This design was run with modified .lib files in place of the original ASAP7 PDK's. Gate delays, capacitances and power were changed (see the excerpt below), so these are not the results of the original ASAP7. The PDK's .lef, .gds and wire RC files are unchanged.

===== config.mk =====
export PLATFORM = asap7
export DESIGN_NAME = axi_read_burst_splitter
export DESIGN_NICKNAME = d
export VERILOG_FILES = /design/src/rtl/axi_read_burst_splitter_pkg.sv /design/src/rtl/axi_burst_calc.sv /design/src/rtl/axi_read_burst_splitter.sv
export SDC_FILE = /design/constraint.sdc
export NUM_CORES = 1
export LEC_CHECK = 0
export BC_NLDM_LIB_FILES = /design/modified/asap7sc7p5t_AO_RVT_FF_nldm_211120.lib /design/modified/asap7sc7p5t_INVBUF_RVT_FF_nldm_220122.lib /design/modified/asap7sc7p5t_OA_RVT_FF_nldm_211120.lib /design/modified/asap7sc7p5t_SIMPLE_RVT_FF_nldm_211120.lib /design/modified/asap7sc7p5t_SEQ_RVT_FF_nldm_220123.lib
export BUFFER_PORTS_ARGS = -buffer_cell BUFx4_ASAP7_75t_R
export CAP_MARGIN = 20
export CORE_UTILIZATION = 35
export CORNER = BC
export CTS_CLUSTER_DIAMETER = 5
export CTS_CLUSTER_SIZE = 14
export DETAILED_ROUTE_END_ITERATION = 16
export RECOVER_POWER = 25
export REMOVE_ABC_BUFFERS = 1
export SKIP_LAST_GASP = 1
export SYNTH_ARGS = -nofsm -noshare
export SYNTH_HDL_FRONTEND = slang
export SYNTH_SLANG_ARGS = --single-unit
export TNS_END_PERCENT = 5

===== constraint.sdc =====
# times in ps, capacitances in fF
create_clock -name sys_clock -period 1050 [get_ports sys_clock]
set_input_delay 157.5 -clock sys_clock [delete_from_list [all_inputs] [get_ports sys_clock]]
set_output_delay 157.5 -clock sys_clock [all_outputs]
set_load 5 [all_outputs]

===== src/rtl/axi_read_burst_splitter_pkg.sv =====
// Shared constants, FSM encoding and helpers for the AXI read burst splitter.
package axi_read_burst_splitter_pkg;

   localparam int unsigned AXI_MAX_BEATS = 256;
   localparam int unsigned AXI_BOUNDARY  = 4096;
   localparam int          AXI_ADDR_W    = 32;
   localparam int          AXI_LEN_W     = 8;
   // Remaining-beat count is one bit wider than the address so ceil(0xFFFFFFFF/BB) stays exact.
   localparam int          BEATS_W       = AXI_ADDR_W + 1;
   localparam int          N_W           = AXI_LEN_W + 1;

   typedef enum logic [1:0] {
      ST_IDLE  = 2'd0,
      ST_CALC  = 2'd1,
      ST_ISSUE = 2'd2,
      ST_DONE  = 2'd3
   } state_e;

   function automatic int unsigned clog2(input int unsigned value);
      int unsigned r;
      r = 0;
      while ((64'd1 << r) < 64'(value)) r++;
      return r;
   endfunction

endpackage


===== src/rtl/axi_burst_calc.sv =====
// Burst size for the next request: min of remaining beats, MAX_BEATS and beats left in the page.
module axi_burst_calc
   import axi_read_burst_splitter_pkg::*;
#(
   parameter int unsigned BB        = 8,
   parameter int unsigned MAX_BEATS = AXI_MAX_BEATS,
   parameter int unsigned BOUNDARY  = AXI_BOUNDARY
) (
   input  logic [AXI_ADDR_W-1:0] addr,
   input  logic [BEATS_W-1:0]    beats_rem,
   output logic [N_W-1:0]        n
);

   localparam int unsigned BB_LOG = clog2(BB);

   logic [BEATS_W-1:0] page_off;
   logic [BEATS_W-1:0] page_beats;
   logic [BEATS_W-1:0] max_beats;
   logic [BEATS_W-1:0] lim;

   always_comb begin
      page_off   = {1'b0, addr} & BEATS_W'(BOUNDARY - 1);
      page_beats = (BEATS_W'(BOUNDARY) - page_off) >> BB_LOG;
      max_beats  = BEATS_W'(MAX_BEATS);
      lim        = (beats_rem < max_beats) ? beats_rem : max_beats;
      if (page_beats < lim) lim = page_beats;
      // lim never exceeds MAX_BEATS, so it fits in N_W bits
      n = N_W'(lim);
   end

endmodule


===== src/rtl/axi_read_burst_splitter.sv =====
// Splits (address, byte-count) read commands into AXI4 INCR bursts that respect
// MAX_BEATS and the BOUNDARY page, one command in flight at a time.
//
// state    | meaning
// ---------+--------------------------------------------------------------
// ST_IDLE  | ready for a command; latch aligned address and beat count
// ST_CALC  | size the next burst and load the burst request registers
// ST_ISSUE | burst request valid, held until the read master accepts it
// ST_DONE  | one-cycle done pulse, then back to idle
module axi_read_burst_splitter
   import axi_read_burst_splitter_pkg::*;
#(
   parameter int unsigned D_WIDTH   = 64,
   parameter int unsigned MAX_BEATS = AXI_MAX_BEATS,
   parameter int unsigned BOUNDARY  = AXI_BOUNDARY
) (
   input  logic                  sys_clock,
   input  logic                  async_reset,
   input  logic [AXI_ADDR_W-1:0] i_cmd_addr,
   input  logic [31:0]           i_cmd_bytes,
   input  logic                  i_cmd_valid,
   output logic                  o_cmd_ready,
   output logic [AXI_ADDR_W-1:0] or_bst_addr,
   output logic [AXI_LEN_W-1:0]  or_bst_len,
   output logic                  or_bst_valid,
   input  logic                  i_bst_ready,
   output logic                  or_done,
   output logic                  o_busy
);

   localparam int unsigned           BB         = D_WIDTH / 8;
   localparam int unsigned           BB_LOG     = clog2(BB);
   localparam logic [AXI_ADDR_W-1:0] ALIGN_MASK = ~AXI_ADDR_W'(BB - 1);

   state_e                state_q, state_d;
   logic [AXI_ADDR_W-1:0] addr_q, addr_d;
   logic [BEATS_W-1:0]    beats_rem_q, beats_rem_d;
   logic [AXI_ADDR_W-1:0] bst_addr_q, bst_addr_d;
   logic [AXI_LEN_W-1:0]  bst_len_q, bst_len_d;
   logic                  bst_valid_q, bst_valid_d;
   logic                  done_q, done_d;

   logic [N_W-1:0]        calc_n;
   logic [N_W-1:0]        issued_n;
   logic [BEATS_W-1:0]    beats_left;

   axi_burst_calc #(
      .BB        (BB),
      .MAX_BEATS (MAX_BEATS),
      .BOUNDARY  (BOUNDARY)
   ) u_calc (
      .addr      (addr_q),
      .beats_rem (beats_rem_q),
      .n         (calc_n)
   );

   always_comb begin
      state_d     = state_q;
      addr_d      = addr_q;
      beats_rem_d = beats_rem_q;
      bst_addr_d  = bst_addr_q;
      bst_len_d   = bst_len_q;
      bst_valid_d = bst_valid_q;
      done_d      = 1'b0;
      // size of the burst currently on the bus, recovered from its len field
      issued_n    = N_W'(bst_len_q) + N_W'(1);
      beats_left  = beats_rem_q - BEATS_W'(issued_n);

      unique case (state_q)
         ST_IDLE: begin
            if (i_cmd_valid) begin
               addr_d      = i_cmd_addr & ALIGN_MASK;
               beats_rem_d = ({1'b0, i_cmd_bytes} + BEATS_W'(BB - 1)) >> BB_LOG;
               if (beats_rem_d == '0) begin
                  state_d = ST_DONE;
                  done_d  = 1'b1;
               end else begin
                  state_d = ST_CALC;
               end
            end
         end
         ST_CALC: begin
            bst_addr_d  = addr_q;
            bst_len_d   = AXI_LEN_W'(calc_n - N_W'(1));
            bst_valid_d = 1'b1;
            state_d     = ST_ISSUE;
         end
         ST_ISSUE: begin
            if (i_bst_ready) begin
               addr_d      = addr_q + (AXI_ADDR_W'(issued_n) << BB_LOG);
               beats_rem_d = beats_left;
               bst_valid_d = 1'b0;
               if (beats_left == '0) begin
                  state_d = ST_DONE;
                  done_d  = 1'b1;
               end else begin
                  state_d = ST_CALC;
               end
            end
         end
         ST_DONE: begin
            state_d = ST_IDLE;
         end
         default: begin
            state_d = ST_IDLE;
         end
      endcase
   end

   always_ff @(posedge sys_clock or posedge async_reset) begin
      if (async_reset) begin
         state_q     <= ST_IDLE;
         addr_q      <= '0;
         beats_rem_q <= '0;
         bst_addr_q  <= '0;
         bst_len_q   <= '0;
         bst_valid_q <= 1'b0;
         done_q      <= 1'b0;
      end else begin
         state_q     <= state_d;
         addr_q      <= addr_d;
         beats_rem_q <= beats_rem_d;
         bst_addr_q  <= bst_addr_d;
         bst_len_q   <= bst_len_d;
         bst_valid_q <= bst_valid_d;
         done_q      <= done_d;
      end
   end

   assign o_cmd_ready  = (state_q == ST_IDLE);
   assign o_busy       = (state_q != ST_IDLE);
   assign or_bst_addr  = bst_addr_q;
   assign or_bst_len   = bst_len_q;
   assign or_bst_valid = bst_valid_q;
   assign or_done      = done_q;

endmodule

===== asap7_excerpts/config.mk =====
# Excerpt of asap7/config.mk
# A value set with ?= is a default, which the design's own settings replace.
export DONT_USE_CELLS          = *x1p*_ASAP7* *xp*_ASAP7*
export DONT_USE_CELLS          += SDF* ICG*
export PLACE_DENSITY ?= 0.60
export MIN_ROUTING_LAYER       ?= M2
export MIN_CLK_ROUTING_LAYER   ?= M4
export MAX_ROUTING_LAYER       ?= M7

===== asap7_excerpts/tech.lef =====
# Excerpt of asap7/lef/asap7_tech_1x_201209.lef
LAYER M2
  TYPE ROUTING ;
  DIRECTION HORIZONTAL ;
  WIDTH 0.018 ;
  PITCH 0.045 0.036 ;
END M2
LAYER M3
  TYPE ROUTING ;
  DIRECTION VERTICAL ;
  PITCH 0.036 ;
  WIDTH 0.018 ;
END M3
LAYER M4
  TYPE ROUTING ;
  DIRECTION HORIZONTAL ;
  PITCH 0.048 ;
  WIDTH 0.024 ;
END M4
LAYER M5
  TYPE ROUTING ;
  DIRECTION VERTICAL ;
  PITCH 0.048 ;
  WIDTH 0.024 ;
END M5
LAYER M6
  TYPE ROUTING ;
  DIRECTION HORIZONTAL ;
  PITCH 0.064 ;
  WIDTH 0.032 ;
END M6
LAYER M7
  TYPE ROUTING ;
  DIRECTION VERTICAL ;
  PITCH 0.064 ;
  WIDTH 0.032 ;
  TYPE ROUTING ;
  DIRECTION VERTICAL ;
END M7
# Excerpt of asap7/lef/asap7sc7p5t_28_R_1x_220121a.lef
SITE asap7sc7p5t
  CLASS CORE ;
  SIZE 0.054 BY 0.270 ;
END asap7sc7p5t

===== asap7_excerpts/setRC.tcl =====
# Excerpt of asap7/setRC.tcl
# Resistance in kohm and capacitance in fF, per um of wire. Final timing uses extracted values instead.
set_layer_rc -layer M2 -resistance 4.62311E-02 -capacitance 1.84542E-01
set_layer_rc -layer M3 -resistance 3.63251E-02 -capacitance 1.53955E-01
set_layer_rc -layer M4 -resistance 2.03083E-02 -capacitance 1.89434E-01
set_layer_rc -layer M5 -resistance 1.93005E-02 -capacitance 1.71593E-01
set_layer_rc -layer M6 -resistance 1.18619E-02 -capacitance 1.76146E-01
set_layer_rc -layer M7 -resistance 1.25311E-02 -capacitance 1.47030E-01
set_wire_rc -signal -resistance 3.23151E-02 -capacitance 1.73323E-01
set_wire_rc -clock -resistance 5.13971E-02 -capacitance 1.44549E-01

===== asap7_excerpts/modified/cells.lib =====
/* Modified .lib (not the original ASAP7 values) */
/* Excerpt of the modified library that the flow read. Cells: for some kinds of gate, the type with
   the most instances after synthesis of the first run. Some cells of the worst setup path after
   synthesis of the first run are included. Delay tables are given for some arcs of that path, cut
   to the rows and columns near its slews and loads. Where several tables fit an arc's edges, the
   slowest sets its delay; tables that set no delay on this path are left out. The other tables are
   samples, cut to their first index points. All files have the units and conditions of the first.
   Everything else is left out. */
/* /design/modified/asap7sc7p5t_AO_RVT_FF_nldm_211120.lib (modified) */
library (asap7sc7p5t_AO_RVT_FF_nldm_211120) {
  delay_model : table_lookup;
  capacitive_load_unit (1,ff);
  leakage_power_unit : "1pW";
  time_unit : "1ps";
  voltage_unit : "1V";
  nom_voltage : 0.77;
  lu_table_template (delay_template_7x7_x1) {
    variable_1 : input_net_transition;
    variable_2 : total_output_net_capacitance;
  }
  cell (AO21x1_ASAP7_75t_R) {
    area : 0.08748;
    leakage_power () {
      value : 115.641;
    }
    pin (Y) {
      direction : output;
      function : "(A1 * A2) + (B)";
    }
    pin (A1) {
      direction : input;
      capacitance : 0.79981;
      rise_capacitance : 0.79981;
      fall_capacitance : 0.78896;
    }
    pin (A2) {
      direction : input;
      capacitance : 0.818083;
      rise_capacitance : 0.818083;
      fall_capacitance : 0.817861;
    }
    pin (B) {
      direction : input;
      capacitance : 0.818457;
      rise_capacitance : 0.808595;
      fall_capacitance : 0.818457;
    }
  }
  cell (AO21x2_ASAP7_75t_R) {
    area : 0.10206;
    pin (Y) {
      direction : output;
      function : "(A1 * A2) + (B)";
      timing () {
        related_pin : "A2";
        timing_sense : positive_unate;
        timing_type : combinational;
        cell_fall (delay_template_7x7_x1) {
          index_1 ("10, 20, 40");
          index_2 ("1.44, 2.88");
          values ( \
            "35.0389, 39.8356", \
            "40.9486, 45.6806", \
            "50.1725, 55.1131" \
          );
        }
      }
    }
    pin (A1) {
      direction : input;
      capacitance : 0.799329;
      rise_capacitance : 0.799329;
      fall_capacitance : 0.79065;
    }
    pin (A2) {
      direction : input;
      capacitance : 0.81987;
      rise_capacitance : 0.819772;
      fall_capacitance : 0.81987;
    }
    pin (B) {
      direction : input;
      capacitance : 0.820196;
      rise_capacitance : 0.810915;
      fall_capacitance : 0.820196;
    }
  }
}
/* /design/modified/asap7sc7p5t_INVBUF_RVT_FF_nldm_220122.lib (modified) */
library (asap7sc7p5t_INVBUF_RVT_FF_nldm_211120) {
  lu_table_template (delay_template_7x7_x1) {
    variable_1 : input_net_transition;
    variable_2 : total_output_net_capacitance;
  }
  cell (BUFx2_ASAP7_75t_R) {
    area : 0.0729;
    leakage_power () {
      value : 144.384;
    }
    pin (Y) {
      direction : output;
      function : "A";
      timing () {
        related_pin : "A";
        timing_sense : positive_unate;
        timing_type : combinational;
        cell_fall (delay_template_7x7_x1) {
          index_1 ("10, 20");
          index_2 ("5.76, 11.52");
          values ( \
            "42.4832, 56.5018", \
            "48.82, 62.7533" \
          );
        }
      }
    }
    pin (A) {
      direction : input;
      capacitance : 0.600124;
      rise_capacitance : 0.600124;
      fall_capacitance : 0.599774;
    }
  }
  cell (INVx1_ASAP7_75t_R) {
    area : 0.04374;
    leakage_power () {
      value : 40.4441;
    }
    pin (Y) {
      direction : output;
      function : "!A";
    }
    pin (A) {
      direction : input;
      capacitance : 0.957202;
      rise_capacitance : 0.957149;
      fall_capacitance : 0.957202;
    }
  }
  cell (INVx2_ASAP7_75t_R) {
    area : 0.05832;
    pin (Y) {
      direction : output;
      function : "!A";
      timing () {
        related_pin : "A";
        timing_sense : negative_unate;
        timing_type : combinational;
        cell_fall (delay_template_7x7_x1) {
          index_1 ("40, 80, 160");
          index_2 ("1.44, 2.88, 5.76");
          values ( \
            "12.083, 17.3001, 25.1757", \
            "14.9292, 21.8504, 32.3176", \
            "17.9344, 27.1019, 41.1107" \
          );
        }
      }
    }
    pin (A) {
      direction : input;
      capacitance : 1.84863;
      rise_capacitance : 1.84729;
      fall_capacitance : 1.84863;
    }
  }
}
/* /design/modified/asap7sc7p5t_OA_RVT_FF_nldm_211120.lib (modified) */
library (asap7sc7p5t_OA_RVT_FF_nldm_211120) {
  lu_table_template (delay_template_7x7_x1) {
    variable_1 : input_net_transition;
    variable_2 : total_output_net_capacitance;
  }
  power_lut_template (power_template_7x7_x1) {
    variable_1 : input_transition_time;
    variable_2 : total_output_net_capacitance;
  }
  cell (OA21x2_ASAP7_75t_R) {
    area : 0.10206;
    leakage_power () {
      value : 124.313;
    }
    pin (Y) {
      direction : output;
      function : "(A1 * B) + (A2 * B)";
      timing () {
        related_pin : "A1";
        timing_sense : positive_unate;
        timing_type : combinational;
        cell_rise (delay_template_7x7_x1) {
          index_1 ("5, 10, 20");
          index_2 ("1.44, 2.88, 5.76");
          values ( \
            "17.2003, 19.9833, 24.7503", \
            "18.8075, 21.5912, 26.3545", \
            "21.8889, 24.6439, 29.3975" \
          );
        }
      }
      internal_power () {
        related_pin : "B";
        when : "(!A1 * A2)";
        rise_power (power_template_7x7_x1) {
          index_1 ("5, 10");
          index_2 ("1.44, 2.88, 5.76");
          values ( \
            "0.298485, 0.312298, 0.327691", \
            "0.290374, 0.303271, 0.319482" \
          );
        }
      }
    }
    pin (A1) {
      direction : input;
      capacitance : 0.754396;
      rise_capacitance : 0.744346;
      fall_capacitance : 0.754396;
    }
    pin (A2) {
      direction : input;
      capacitance : 0.791158;
      rise_capacitance : 0.791158;
      fall_capacitance : 0.791074;
    }
    pin (B) {
      direction : input;
      capacitance : 0.776312;
      rise_capacitance : 0.776312;
      fall_capacitance : 0.767687;
    }
  }
}
/* /design/modified/asap7sc7p5t_SIMPLE_RVT_FF_nldm_211120.lib (modified) */
library (asap7sc7p5t_SIMPLE_RVT_FF_nldm_250407) {
  lu_table_template (delay_template_7x7) {
    variable_1 : input_net_transition;
    variable_2 : total_output_net_capacitance;
  }
  power_lut_template (power_template_7x7) {
    variable_1 : input_transition_time;
    variable_2 : total_output_net_capacitance;
  }
  cell (AND3x1_ASAP7_75t_R) {
    area : 0.08748;
    cell_leakage_power : 61.2582;
    leakage_power () {
      value : 61.2582;
    }
    pin (Y) {
      direction : output;
      function : "(A * B * C)";
      timing () {
        related_pin : "A";
        timing_sense : positive_unate;
        timing_type : combinational;
        cell_rise (delay_template_7x7) {
          index_1 ("5, 10, 20");
          index_2 ("0.72, 1.44");
          values ( \
            "18.5999, 21.6229", \
            "20.0827, 23.0889", \
            "23.0221, 26.044" \
          );
        }
      }
    }
    pin (A) {
      direction : input;
      capacitance : 0.888518;
      rise_capacitance : 0.887294;
      fall_capacitance : 0.888518;
    }
    pin (B) {
      direction : input;
      capacitance : 0.832928;
      rise_capacitance : 0.832928;
      fall_capacitance : 0.817735;
    }
    pin (C) {
      direction : input;
      capacitance : 0.877767;
      rise_capacitance : 0.877767;
      fall_capacitance : 0.86153;
    }
  }
  cell (MAJx2_ASAP7_75t_R) {
    area : 0.13122;
    cell_leakage_power : 189.308;
    leakage_power () {
      value : 189.308;
    }
    pin (Y) {
      direction : output;
      function : "(A * B) + (A * C) + (B * C)";
      timing () {
        related_pin : "C";
        timing_sense : positive_unate;
        timing_type : combinational;
        when : "(!A * B)";
        cell_fall (delay_template_7x7) {
          index_1 ("10, 20, 40, 80");
          index_2 ("1.44, 2.88, 5.76");
          values ( \
            "39.5821, 44.4134, 52.3971", \
            "44.2227, 49.0437, 57.0317", \
            "51.7087, 56.6582, 64.79", \
            "62.4925, 67.72, 76.0859" \
          );
        }
      }
    }
    pin (A) {
      direction : input;
      capacitance : 0.653488;
      rise_capacitance : 0.653488;
      fall_capacitance : 0.653185;
    }
    pin (B) {
      direction : input;
      capacitance : 1.23819;
      rise_capacitance : 1.22725;
      fall_capacitance : 1.23819;
    }
    pin (C) {
      direction : input;
      capacitance : 1.06629;
      rise_capacitance : 1.06376;
      fall_capacitance : 1.06629;
    }
  }
  cell (NAND2x1_ASAP7_75t_R) {
    area : 0.08748;
    cell_leakage_power : 59.1485;
    leakage_power () {
      value : 59.1485;
    }
    pin (Y) {
      direction : output;
      function : "(!A) + (!B)";
      timing () {
        related_pin : "B";
        timing_sense : negative_unate;
        timing_type : combinational;
        cell_fall (delay_template_7x7) {
          index_1 ("20, 40, 80, 160");
          index_2 ("1.44, 2.88");
          values ( \
            "14.0417, 19.4916", \
            "17.3118, 24.5206", \
            "20.74, 30.4088", \
            "23.917, 36.6785" \
          );
        }
      }
    }
    pin (A) {
      direction : input;
      capacitance : 1.42425;
      rise_capacitance : 1.42425;
      fall_capacitance : 1.37981;
    }
    pin (B) {
      direction : input;
      capacitance : 1.42633;
      rise_capacitance : 1.4242;
      fall_capacitance : 1.42633;
    }
  }
  cell (NOR2x1_ASAP7_75t_R) {
    area : 0.08748;
    cell_leakage_power : 51.3776;
    leakage_power () {
      value : 51.3776;
    }
    pin (Y) {
      direction : output;
      function : "(!A * !B)";
      timing () {
        related_pin : "A";
        timing_sense : negative_unate;
        timing_type : combinational;
        cell_rise (delay_template_7x7) {
          index_1 ("5, 10");
          index_2 ("0.72, 1.44, 2.88");
          values ( \
            "12.9738, 16.5859, 23.6507", \
            "15.3041, 19.0315, 26.1317" \
          );
        }
      }
    }
    pin (A) {
      direction : input;
      capacitance : 1.56879;
      rise_capacitance : 1.51596;
      fall_capacitance : 1.56879;
    }
    pin (B) {
      direction : input;
      capacitance : 1.59003;
      rise_capacitance : 1.59003;
      fall_capacitance : 1.58721;
    }
  }
  cell (OR3x1_ASAP7_75t_R) {
    area : 0.08748;
    cell_leakage_power : 124.499;
    leakage_power () {
      value : 124.499;
    }
    pin (Y) {
      direction : output;
      function : "(A) + (B) + (C)";
    }
    pin (A) {
      direction : input;
      capacitance : 0.77136;
      rise_capacitance : 0.77136;
      fall_capacitance : 0.769911;
    }
    pin (B) {
      direction : input;
      capacitance : 0.723561;
      rise_capacitance : 0.709723;
      fall_capacitance : 0.723561;
    }
    pin (C) {
      direction : input;
      capacitance : 0.762596;
      rise_capacitance : 0.747132;
      fall_capacitance : 0.762596;
    }
  }
  cell (OR3x2_ASAP7_75t_R) {
    area : 0.10206;
    pin (Y) {
      direction : output;
      function : "(A) + (B) + (C)";
      timing () {
        related_pin : "C";
        timing_sense : positive_unate;
        timing_type : combinational;
        cell_fall (delay_template_7x7) {
          index_1 ("10, 20, 40");
          index_2 ("2.88, 5.76, 11.52");
          values ( \
            "54.7899, 63.936, 79.3258", \
            "58.0789, 67.2387, 82.6099", \
            "63.9319, 73.222, 88.683" \
          );
        }
      }
    }
    pin (A) {
      direction : input;
      capacitance : 0.772394;
      rise_capacitance : 0.772394;
      fall_capacitance : 0.771172;
    }
    pin (B) {
      direction : input;
      capacitance : 0.723498;
      rise_capacitance : 0.709525;
      fall_capacitance : 0.723498;
    }
    pin (C) {
      direction : input;
      capacitance : 0.759221;
      rise_capacitance : 0.743834;
      fall_capacitance : 0.759221;
    }
  }
  cell (TIEHIx1_ASAP7_75t_R) {
    area : 0.04374;
    cell_leakage_power : 1.51348;
    leakage_power () {
      value : 1.51348;
    }
    pin (H) {
      direction : output;
      function : "1";
    }
  }
  cell (XNOR2x2_ASAP7_75t_R) {
    area : 0.16038;
    cell_leakage_power : 262.421;
    leakage_power () {
      value : 262.421;
    }
    pin (Y) {
      direction : output;
      function : "(A * B) + (!A * !B)";
      timing () {
        related_pin : "A";
        timing_sense : non_unate;
        timing_type : combinational;
        cell_rise (delay_template_7x7) {
          index_1 ("5, 10");
          index_2 ("1.44, 2.88, 5.76");
          values ( \
            "24.4677, 27.1432, 31.9467", \
            "25.831, 28.5129, 33.3116" \
          );
        }
      }
      internal_power () {
        related_pin : "B";
        rise_power (power_template_7x7) {
          index_1 ("5, 10, 20");
          index_2 ("1.44, 2.88, 5.76");
          values ( \
            "1.70408, 1.73097, 1.75379", \
            "1.6878, 1.71308, 1.7373", \
            "1.67793, 1.70372, 1.72816" \
          );
        }
      }
    }
    pin (A) {
      direction : input;
      capacitance : 1.37444;
      rise_capacitance : 1.3663;
      fall_capacitance : 1.37444;
    }
    pin (B) {
      direction : input;
      capacitance : 1.28821;
      rise_capacitance : 1.28821;
      fall_capacitance : 1.16614;
    }
  }
}
/* /design/modified/asap7sc7p5t_SEQ_RVT_FF_nldm_220123.lib (modified) */
library (asap7sc7p5t_SEQ_RVT_FF_nldm_220123) {
  lu_table_template (delay_template_7x7) {
    variable_1 : input_net_transition;
    variable_2 : total_output_net_capacitance;
  }
  power_lut_template (passive_power_template_7x1) {
    variable_1 : input_transition_time;
  }
  cell (DFFASRHQNx1_ASAP7_75t_R) {
    area : 0.37908;
    leakage_power () {
      value : 150.63;
    }
    pin (QN) {
      direction : output;
      function : "IQN";
      timing () {
        related_pin : "CLK";
        timing_sense : non_unate;
        timing_type : rising_edge;
        cell_fall (delay_template_7x7) {
          index_1 ("5, 10, 20");
          index_2 ("0.72, 1.44");
          values ( \
            "40.1746, 44.4848", \
            "41.8601, 46.1757", \
            "44.9425, 49.2513" \
          );
        }
      }
    }
    pin (CLK) {
      direction : input;
      capacitance : 0.523278;
      rise_capacitance : 0.523278;
      fall_capacitance : 0.523076;
      internal_power () {
        when : "(!D * !RESETN * !SETN * !QN)";
        rise_power (passive_power_template_7x1) {
          index_1 ("5, 10");
          values ( \
            "0.618825, 0.609871" \
          );
        }
      }
    }
    pin (D) {
      direction : input;
      capacitance : 0.648366;
      rise_capacitance : 0.648366;
      fall_capacitance : 0.645331;
    }
    pin (RESETN) {
      direction : input;
      capacitance : 0.835025;
      rise_capacitance : 0.835025;
      fall_capacitance : 0.832315;
    }
    pin (SETN) {
      direction : input;
      capacitance : 1.21104;
      rise_capacitance : 1.20859;
      fall_capacitance : 1.21104;
    }
    ff (IQN,IQNN) {
      clear : "!SETN";
      clocked_on : "CLK";
      next_state : "!D";
      preset : "!RESETN";
    }
  }
}

(results with the modified .lib)
=== Use of the excerpt's cells after synthesis of the first run ===
{| class="wikitable"
|+ Instances and area
! library cell !! count !! area of all instances (µm²)
|-
| DFFASRHQNx1 || 103 || 39.045
|-
| INVx1 || 87 || 3.805
|-
| AO21x1 || 76 || 6.648
|-
| XNOR2x2 || 72 || 11.547
|-
| OA21x2 || 69 || 7.042
|-
| NAND2x1 || 65 || 5.686
|-
| BUFx2 || 62 || 4.520
|-
| AND3x1 || 46 || 4.024
|-
| OR3x1 || 35 || 3.062
|-
| NOR2x1 || 16 || 1.400
|-
| MAJx2 || 14 || 1.837
|-
| OR3x2 || 5 || 0.510
|-
| AO21x2 || 1 || 0.102
|-
| INVx2 || 1 || 0.058
|-
| TIEHIx1 || 1 || 0.044
|-
| types not in the excerpt (34) || 290 || 35.269
|-
| total || 943 || 124.601
|}

=== Cell delays on the worst setup path before layout of the first run ===
Ideal clock, no wire load.

* Path kind: register to register
* Launch clock arrival: 0.0 ps

{| class="wikitable"
|+ Arc by arc
! library cell !! arc !! edge in and out !! input transition (ps) !! output load (fF) !! cell delay (ps)
|-
| DFFASRHQNx1 || CLK to QN || rise to fall || 0.0 || 0.60 || 37.8
|-
| BUFx2 || A to Y || fall to fall || 14.9 || 8.64 || 52.6
|-
| INVx1 || A to Y || fall to rise || 49.0 || 3.45 || 34.3
|-
| NAND2x1 || B to Y || rise to fall || 43.2 || 1.63 || 18.6
|-
| FAx1 || CI to CON || fall to rise || 24.9 || 0.96 || 39.1
|-
| INVx1 || A to Y || rise to fall || 58.0 || 2.87 || 28.9
|-
| MAJx2 || B to Y || fall to fall || 36.3 || 1.07 || 54.2
|-
| MAJx2 || C to Y || fall to fall || 17.6 || 2.23 || 45.8
|-
| MAJx2 || C to Y || fall to fall || 22.4 || 1.07 || 43.9
|-
| MAJx2 || C to Y || fall to fall || 17.0 || 2.61 || 46.7
|-
| MAJx2 || B to Y || fall to fall || 23.7 || 1.07 || 47.9
|-
| MAJx2 || C to Y || fall to fall || 16.3 || 1.63 || 43.2
|-
| FAx1 || CI to CON || fall to rise || 18.7 || 3.41 || 60.6
|-
| INVx2 || A to Y || rise to fall || 108.0 || 1.48 || 16.2
|-
| OR3x2 || C to Y || fall to fall || 26.2 || 3.13 || 60.7
|-
| OR3x2 || C to Y || fall to fall || 28.9 || 3.92 || 64.0
|-
| OR3x2 || C to Y || fall to fall || 33.2 || 3.87 || 65.1
|-
| OR4x2 || D to Y || fall to fall || 33.0 || 2.80 || 75.0
|-
| OR2x6 || B to Y || fall to fall || 31.2 || 3.88 || 48.1
|-
| OR4x2 || D to Y || fall to fall || 19.6 || 5.19 || 80.1
|-
| OR4x2 || D to Y || fall to fall || 43.0 || 5.97 || 88.6
|-
| OR4x1 || D to Y || fall to fall || 46.7 || 0.82 || 60.4
|-
| AO21x2 || A2 to Y || fall to fall || 21.2 || 1.72 || 42.4
|-
| AOI22x1 || A2 to Y || fall to rise || 18.2 || 0.65 || 22.6
|}

* Arrival time: 1176.7 ps
* Data required time: 1029.3 ps
* Slack: -147.4 ps

(results with the modified .lib)
==> metrics, run 1 <==
status=finished with violations; failing checks=max-capacitance violations, max-slew violations, negative setup slack; clock sinks=103; MaxCap Viol Count=1; Core Rows=69; layout overhead on the synthesized area=14.4%; crit path max-delay cell type=OR4x2; GRT overflow=0; YS warnings=1; TritonCTS clock tree=built; all-layer global routing usage=7.90%; Tmin final=1099 ps; Mapped Avg Cell Area=0.132 sq um; CP max FO=5; DP Worst Slack=-69.7 ps; largest net degree at the start of global routing=63; Cell variety after synth=49; WHS=56.5 ps; async set or reset register ratio after synthesis=100%; gpl congestion=0.564; die area=435 sq um; TritonCTS Buffers=9; Final Skew=11.7 ps; Worst-Margin Slew=523 ps; Core Util, Final=40.7%; setup slack after layout=-48.6 ps; Total Wirelength=2.86 mm; total power=1.92 mW; Die Span X=20.9 um; maximum resistive drop on vdd=2.91 mV; Rel. slew slack=-63.4%; Port Buffers=105; DR WL/cell=2.26 um; clock-pin slew on the worst setup and hold paths=52 ps; Layout Nets=1193; Worst EP arrival=1193 ps; DR vias/cell=7.42; setup repair after global routing missed its margin=yes; DRT Pass-1 Iters=4; Post-Layout Cell Count=1263; PwrDens=13500 nW/um^2; CP required=1145 ps; Synth Flop Type=DFFASRHQNx1; Final Cell Area=143 sq um; die height=20.9 um; first-pass GRT wire length=4.45 mm; crit path capture type=flip-flop; CP startpoint kind=flip-flop; number of remaining DRC errors=0; Worst Hold Class=reg -> reg; TNS Setup=-212 ps; fraction of layout cells with a size suffix above 1=38.5%; starting density of the core=35.6%; DR iter-0 viols=200; fin crit share=105%; Post-DRT Antenna Nets=0; DR vias=9377; Mapped Cells=943; # placed instances=1244; # H-tree levels=3; hpwl dp=2.13 mm; Inserted Diodes=0; Final setup violation count=5; Post-DP Area=141 sq um; core footprint=350 sq um; vias in the first global route=8382; I/O pins=112; Hold Fails Final Rpt=0; Setup CP Type=reg -> reg; Seq/Total Area, Yosys=31.3%; max-slew violations=106; Skew-Pair Late Insertion Delay=115 ps; Lkg Pwr=107 nW; Max Buffers Root-to-Sink=2; synthesized cell area=125 sq um; Largest stage delay, worst path=79 ps; maximum clock rate=910 MHz; Yosys reg bits=103; cell mode on critical path=MAJx2; crit-path cells=XNOR2x2, FAx1, INVx1, MAJx2, MAJx2, MAJx2, MAJx2, MAJx2, MAJx2, FAx1, INVx2, OR3x2, OR3x2, OR3x2, OR4x2, OR2x6, OR4x2, OR4x2, OR4x1, AO21x2, AOI22x1; Root Buffer=BUFx4
path summary, 6_finish.rpt:
check / from / endpoint / slack [ps] / cells past startpoint
max: or_bst_len[0] / addr_q[31] / -49 / 21
min: addr_q[27] / or_bst_addr[27] / 56 / 2
max reg2reg: or_bst_len[0] / addr_q[31] / -49 / 21
min reg2reg: addr_q[27] / or_bst_addr[27] / 56 / 2
max in group asynchronous: async_reset / addr_q[10] / 543 / 3
min in group asynchronous: async_reset / or_bst_addr[23] / 199 / 2
worst max-delay path, delay by kind of cell, from the launching register on:
| kind | cells | cell delay, ps |
|---|---|---|
| AO/OA/AOI/OAI | 2 | 70 |
| AND/OR/NAND/NOR | 8 | 489 |
| flip-flops | 1 | 70 |
| XOR/XNOR | 1 | 40 |
| adder cells (fa/ha/maj) | 8 | 372 |
| buffers and inverters | 2 | 38 |
cells in the mapped netlist, drive strengths merged, types with 10 or more instances:
cell	instances	area, sq um
OA211	26	3.03
OA21	69	7.04
AND5	15	1.75
NAND2	65	5.69
OR3	43	3.97
INV	89	3.97
MAJ	14	1.84
XOR2	16	2.57
AO32	10	1.17
AND2	34	2.97
OR2	13	1.22
NOR2	16	1.40
OR4	10	1.06
AND3	46	4.02
AO21	77	6.75
OAI21	33	3.85
AOI21	13	1.52
AND4	21	2.14
DFFASRHQN	103	39.0
AOI22	30	4.37
BUF	83	6.82
XNOR2	72	11.5
layout by cell type (no fill, tap or decap), types with 36 or more instances in the layout:
cell / n
BUFx4: 114
AND3x1: 46
INVx1: 87
OA21x2: 69
AO21x1: 76
TIEHIx1: 103
DFFASRHQNx1: 103
XNOR2x2: 72
BUFx3: 36
NAND2x1: 64
routing by layer:
metal  up-vias  GRT usage, %  routed length, um
M6           0             0                  0
M4          68          1.80                229
M3         483          15.4               1370
M5           0          1.67                 74
M1        3522             -                  -
M2        5304          19.6               1190
M7           -             0                  0
registers in the layout, summed over array words and instances, names as in the netlist:
| register | count |
|---|---|
| or_bst_addr | 29 |
| or_done | 1 |
| state_q | 2 |
| or_bst_len | 8 |
| beats_rem_q | 33 |
| or_bst_valid | 1 |
| addr_q | 29 |
area by class of cell:
type	count	area, sq um
clock buffer	11	1.27
multi-input combinational	666	74.7
timing repair buffer	145	14.4
sequential	103	39.0
tie	106	4.64
inverter	89	3.97
clock inverter	5	0.452
tap	138	4.02
fill	1819	208
cell families after synthesis:
family,share of synthesized area [%]
buf+inv,8.66
flops,31.3
other cells,0.0702
simple gates,20.3
compound gates,26.0
xor+xnor,11.3
fa+ha+maj,2.29
what timing repair did:
item	4_1_cts	5_1_grt
resized for setup	0	0
pin swaps	5	1
hold buffers	0	0
setup buffers	2	1
setup endpoints to repair	6	6
power by group:
group,internal (mW),leakage (nW),switching (mW),total (mW)
Clock,0.0479,2.07,0.0589,0.107
Combinational,0.663,95.4,0.541,1.20
Sequential,0.480,9.86,0.129,0.609
Total,1.19,107,0.729,1.92
Note: power is estimated with default switching activity, not from simulation.
==> run 2: changes to the inputs <==
--- a/config.mk
+++ b/config.mk
@@ -6,7 +6,7 @@
 export NUM_CORES = 1
 export LEC_CHECK = 0
 export BC_NLDM_LIB_FILES = /design/modified/asap7sc7p5t_AO_RVT_FF_nldm_211120.lib /design/modified/asap7sc7p5t_INVBUF_RVT_FF_nldm_220122.lib /design/modified/asap7sc7p5t_OA_RVT_FF_nldm_211120.lib /design/modified/asap7sc7p5t_SIMPLE_RVT_FF_nldm_211120.lib /design/modified/asap7sc7p5t_SEQ_RVT_FF_nldm_220123.lib
-export BUFFER_PORTS_ARGS = -buffer_cell BUFx4_ASAP7_75t_R
+export BUFFER_PORTS_ARGS = -buffer_cell BUFx2_ASAP7_75t_R
 export CAP_MARGIN = 20
 export CORE_UTILIZATION = 35
 export CORNER = BC
(results with the modified .lib)
==> metrics, run 2 (synthesized netlist as in run 1, its figures left out) <==
Total Wirelength=2.86 mm (+0.14%); Setup CP Type=reg -> reg; clock sinks=103 (unchanged); Skew-Pair Late Insertion Delay=113 ps (-3 ps); # placed instances=1245 (+0.080%); area of the multi-input gates=74.7 sq um (unchanged); commonest non-fill, non-tap cell in the layout=BUFx2; Hold Fails Final Rpt=0 (unchanged); Rel. slew slack=-74.8% (-11 points); status=finished with violations; Worst EP arrival=1189 ps (-4 ps); Lkg Pwr=101 nW (-5.8%); GRT overflow=0 (unchanged); crit path max-delay cell type=OR4x2; wire length on M3=1.36 mm (-0.29%); Die Span X=20.9 um (unchanged); Post-DP Area=138 sq um (-2.2%); crit path capture type=flip-flop; Layout Nets=1193 (unchanged); cell mode on critical path=MAJx2; number of remaining DRC errors=0 (unchanged); max-slew violations=63 (-41%); total power=1.89 mW (-1.6%); failing checks=max-capacitance violations, max-slew violations, negative setup slack; largest net degree at the start of global routing=67 (+6.3%); number of flip-flops in the largest register=33 (unchanged); Top reg by flops=beats_rem_q; M4 WL post-DR=216 um (-5.7%); Max Buffers Root-to-Sink=2 (unchanged); maximum clock rate=913 MHz (+0.30%); Root Buffer=BUFx4; maximum resistive drop on vdd=2.87 mV (-1.6%); Worst Hold Class=reg -> reg; setup slack after layout=-45.4 ps (+3.25 ps); fraction of layout cells with a size suffix above 1=38.4% (-0.11 points); all-layer global routing usage=7.95% (+0.055 points); fin crit share=104% (-0.31 points); TritonCTS Buffers=9 (unchanged); number of fill cells in the layout=1795 (-1.3%); DR iter-0 viols=195 (-2.5%); Post-Layout Cell Count=1261 (-0.16%); die height=20.9 um (unchanged); Post-DRT Antenna Nets=0 (unchanged); CP bufs+invs=2 (unchanged); Tmin final=1095 ps (-3.25 ps); CP required=1144 ps (about the same); die area=435 sq um (unchanged); TritonCTS clock tree=built; WHS=54.8 ps (-1.64 ps); Core Rows=69 (unchanged); Final setup violation count=5 (unchanged); crit-path cells=XNOR2x2, FAx1, INVx1, MAJx2, MAJx2, MAJx2, MAJx2, MAJx2, MAJx2, FAx1, INVx2, OR3x2, OR3x2, OR3x2, OR4x2, OR2x6, OR4x2, OR4x2, OR4x1, AO21x2, AOI22x1; Reg area=39.0 sq um (unchanged); setup repair after global routing missed its margin=yes; clock-pin slew on the worst setup and hold paths=51 ps (about the same); layout overhead on the synthesized area=11.9%; starting density of the core=35.6% (unchanged); Port Buffers=105 (unchanged); I/O pins=112 (unchanged); DR vias/cell=7.45 (+0.38%); Worst-Margin Slew=559 ps (+36.7 ps); # H-tree levels=3 (unchanged); DRT Pass-1 Iters=4 (unchanged); vias in the first global route=8488 (+1.3%); PwrDens=13600 nW/um^2 (+0.57%); first-pass GRT wire length=4.44 mm (-0.20%); Inserted Diodes=0 (unchanged); core footprint=350 sq um (unchanged); MaxCap Viol Count=1 (unchanged); M2 WL=1.21 mm (+2.1%); Largest stage delay, worst path=81 ps (+2 ps); commonest cells after routing, fill and taps aside=BUFx2 (105), DFFASRHQNx1 (103), TIEHIx1 (103); CP max FO=5 (unchanged); gpl congestion=0.549 (-2.6%); CP startpoint kind=flip-flop; hpwl dp=2.15 mm (+0.88%); Crit path max-delay family=simple AND/OR/NAND/NOR gates; Final Skew=11.1 ps (-0.668 ps); DR vias=9398 (+0.22%); Final Cell Area=139 sq um (-2.2%); DR WL/cell=2.27 um (+0.30%)
## run 2: changes by cell type in the layout (fill, tap and decap cells not counted)
cell     change
BUFx4      -105
BUFx2      +104
INVx4        -2
BUFx16f      +1
BUFx3        +1
BUFx8        -1
INVx2        +1
INVx5        -1
## run 2: power breakdown
part	internal, mW	leakage, nW	switching [mW]	total, mW
Clock	0.0497	2.13	0.0540	0.104
Combinational	0.633	89.1	0.543	1.18
Sequential	0.480	9.86	0.129	0.609
## run 2: through the flow
| stage | TNS, ps | setup slack [ps] | util [%] |
|---|---|---|---|
| after global placement | -265 | -62.3 | 39.3 |
| after global routing | -344 | -78.0 | 39.8 |
| after CTS | -206 | -52.2 | 39.8 |
| final | -172 | -45.4 | 39.8 |
| after floorplan | -606 | -146 | - |
| after detailed placement | -288 | -66.6 | 39.3 |
## run 2: per-layer routing
metal | GRT usage [%] | part of all wire, % | vias to the layer above
M7 | 0 | 0 | -
M6 | 0 | 0 | 0
M5 | 1.75 | 2.4 | 2
M4 | 1.67 | 7.5 | 70
M3 | 15.6 | 48 | 447
M2 | 19.7 | 42 | 5359
M1 | - | - | 3520
## run 2: repair_timing
item                       in CTS  in global routing
gates cloned                    0                  0
setup endpoints to repair       6                  6
setup buffers                   2                  0
gates resized for setup         1                  0
pin swaps                       9                  2
hold buffers                    0                  0
## run 2: cell type report
type                       instances  share of cell area, %
clock buffer                      11                   1.01
multi-input combinational        666                   53.6
timing repair buffer             145                   8.13
clock inverter                     3                  0.167
tie                              106                   3.33
tap                              138                   2.89
sequential                       103                   28.0
inverter                          89                   2.85
## run 2: tightest hold or removal path: stages (launching register included)
cell,delay [ps]
DFFASRHQNx1,58
NAND2x1,11
OA21x2,15
## run 2: path summary, 6_finish.rpt
path / depth (start not counted) / to / start / slack [ps]
worst max-delay path: 21 / addr_q[31] / or_bst_len[0] / -45
worst min-delay path: 2 / or_bst_addr[27] / addr_q[27] / 55
worst max register to register: 21 / addr_q[31] / or_bst_len[0] / -45
worst min register to register: 2 / or_bst_addr[27] / addr_q[27] / 55
max in group asynchronous: 3 / beats_rem_q[24] / async_reset / 574
min in group asynchronous: 2 / or_bst_addr[21] / async_reset / 196
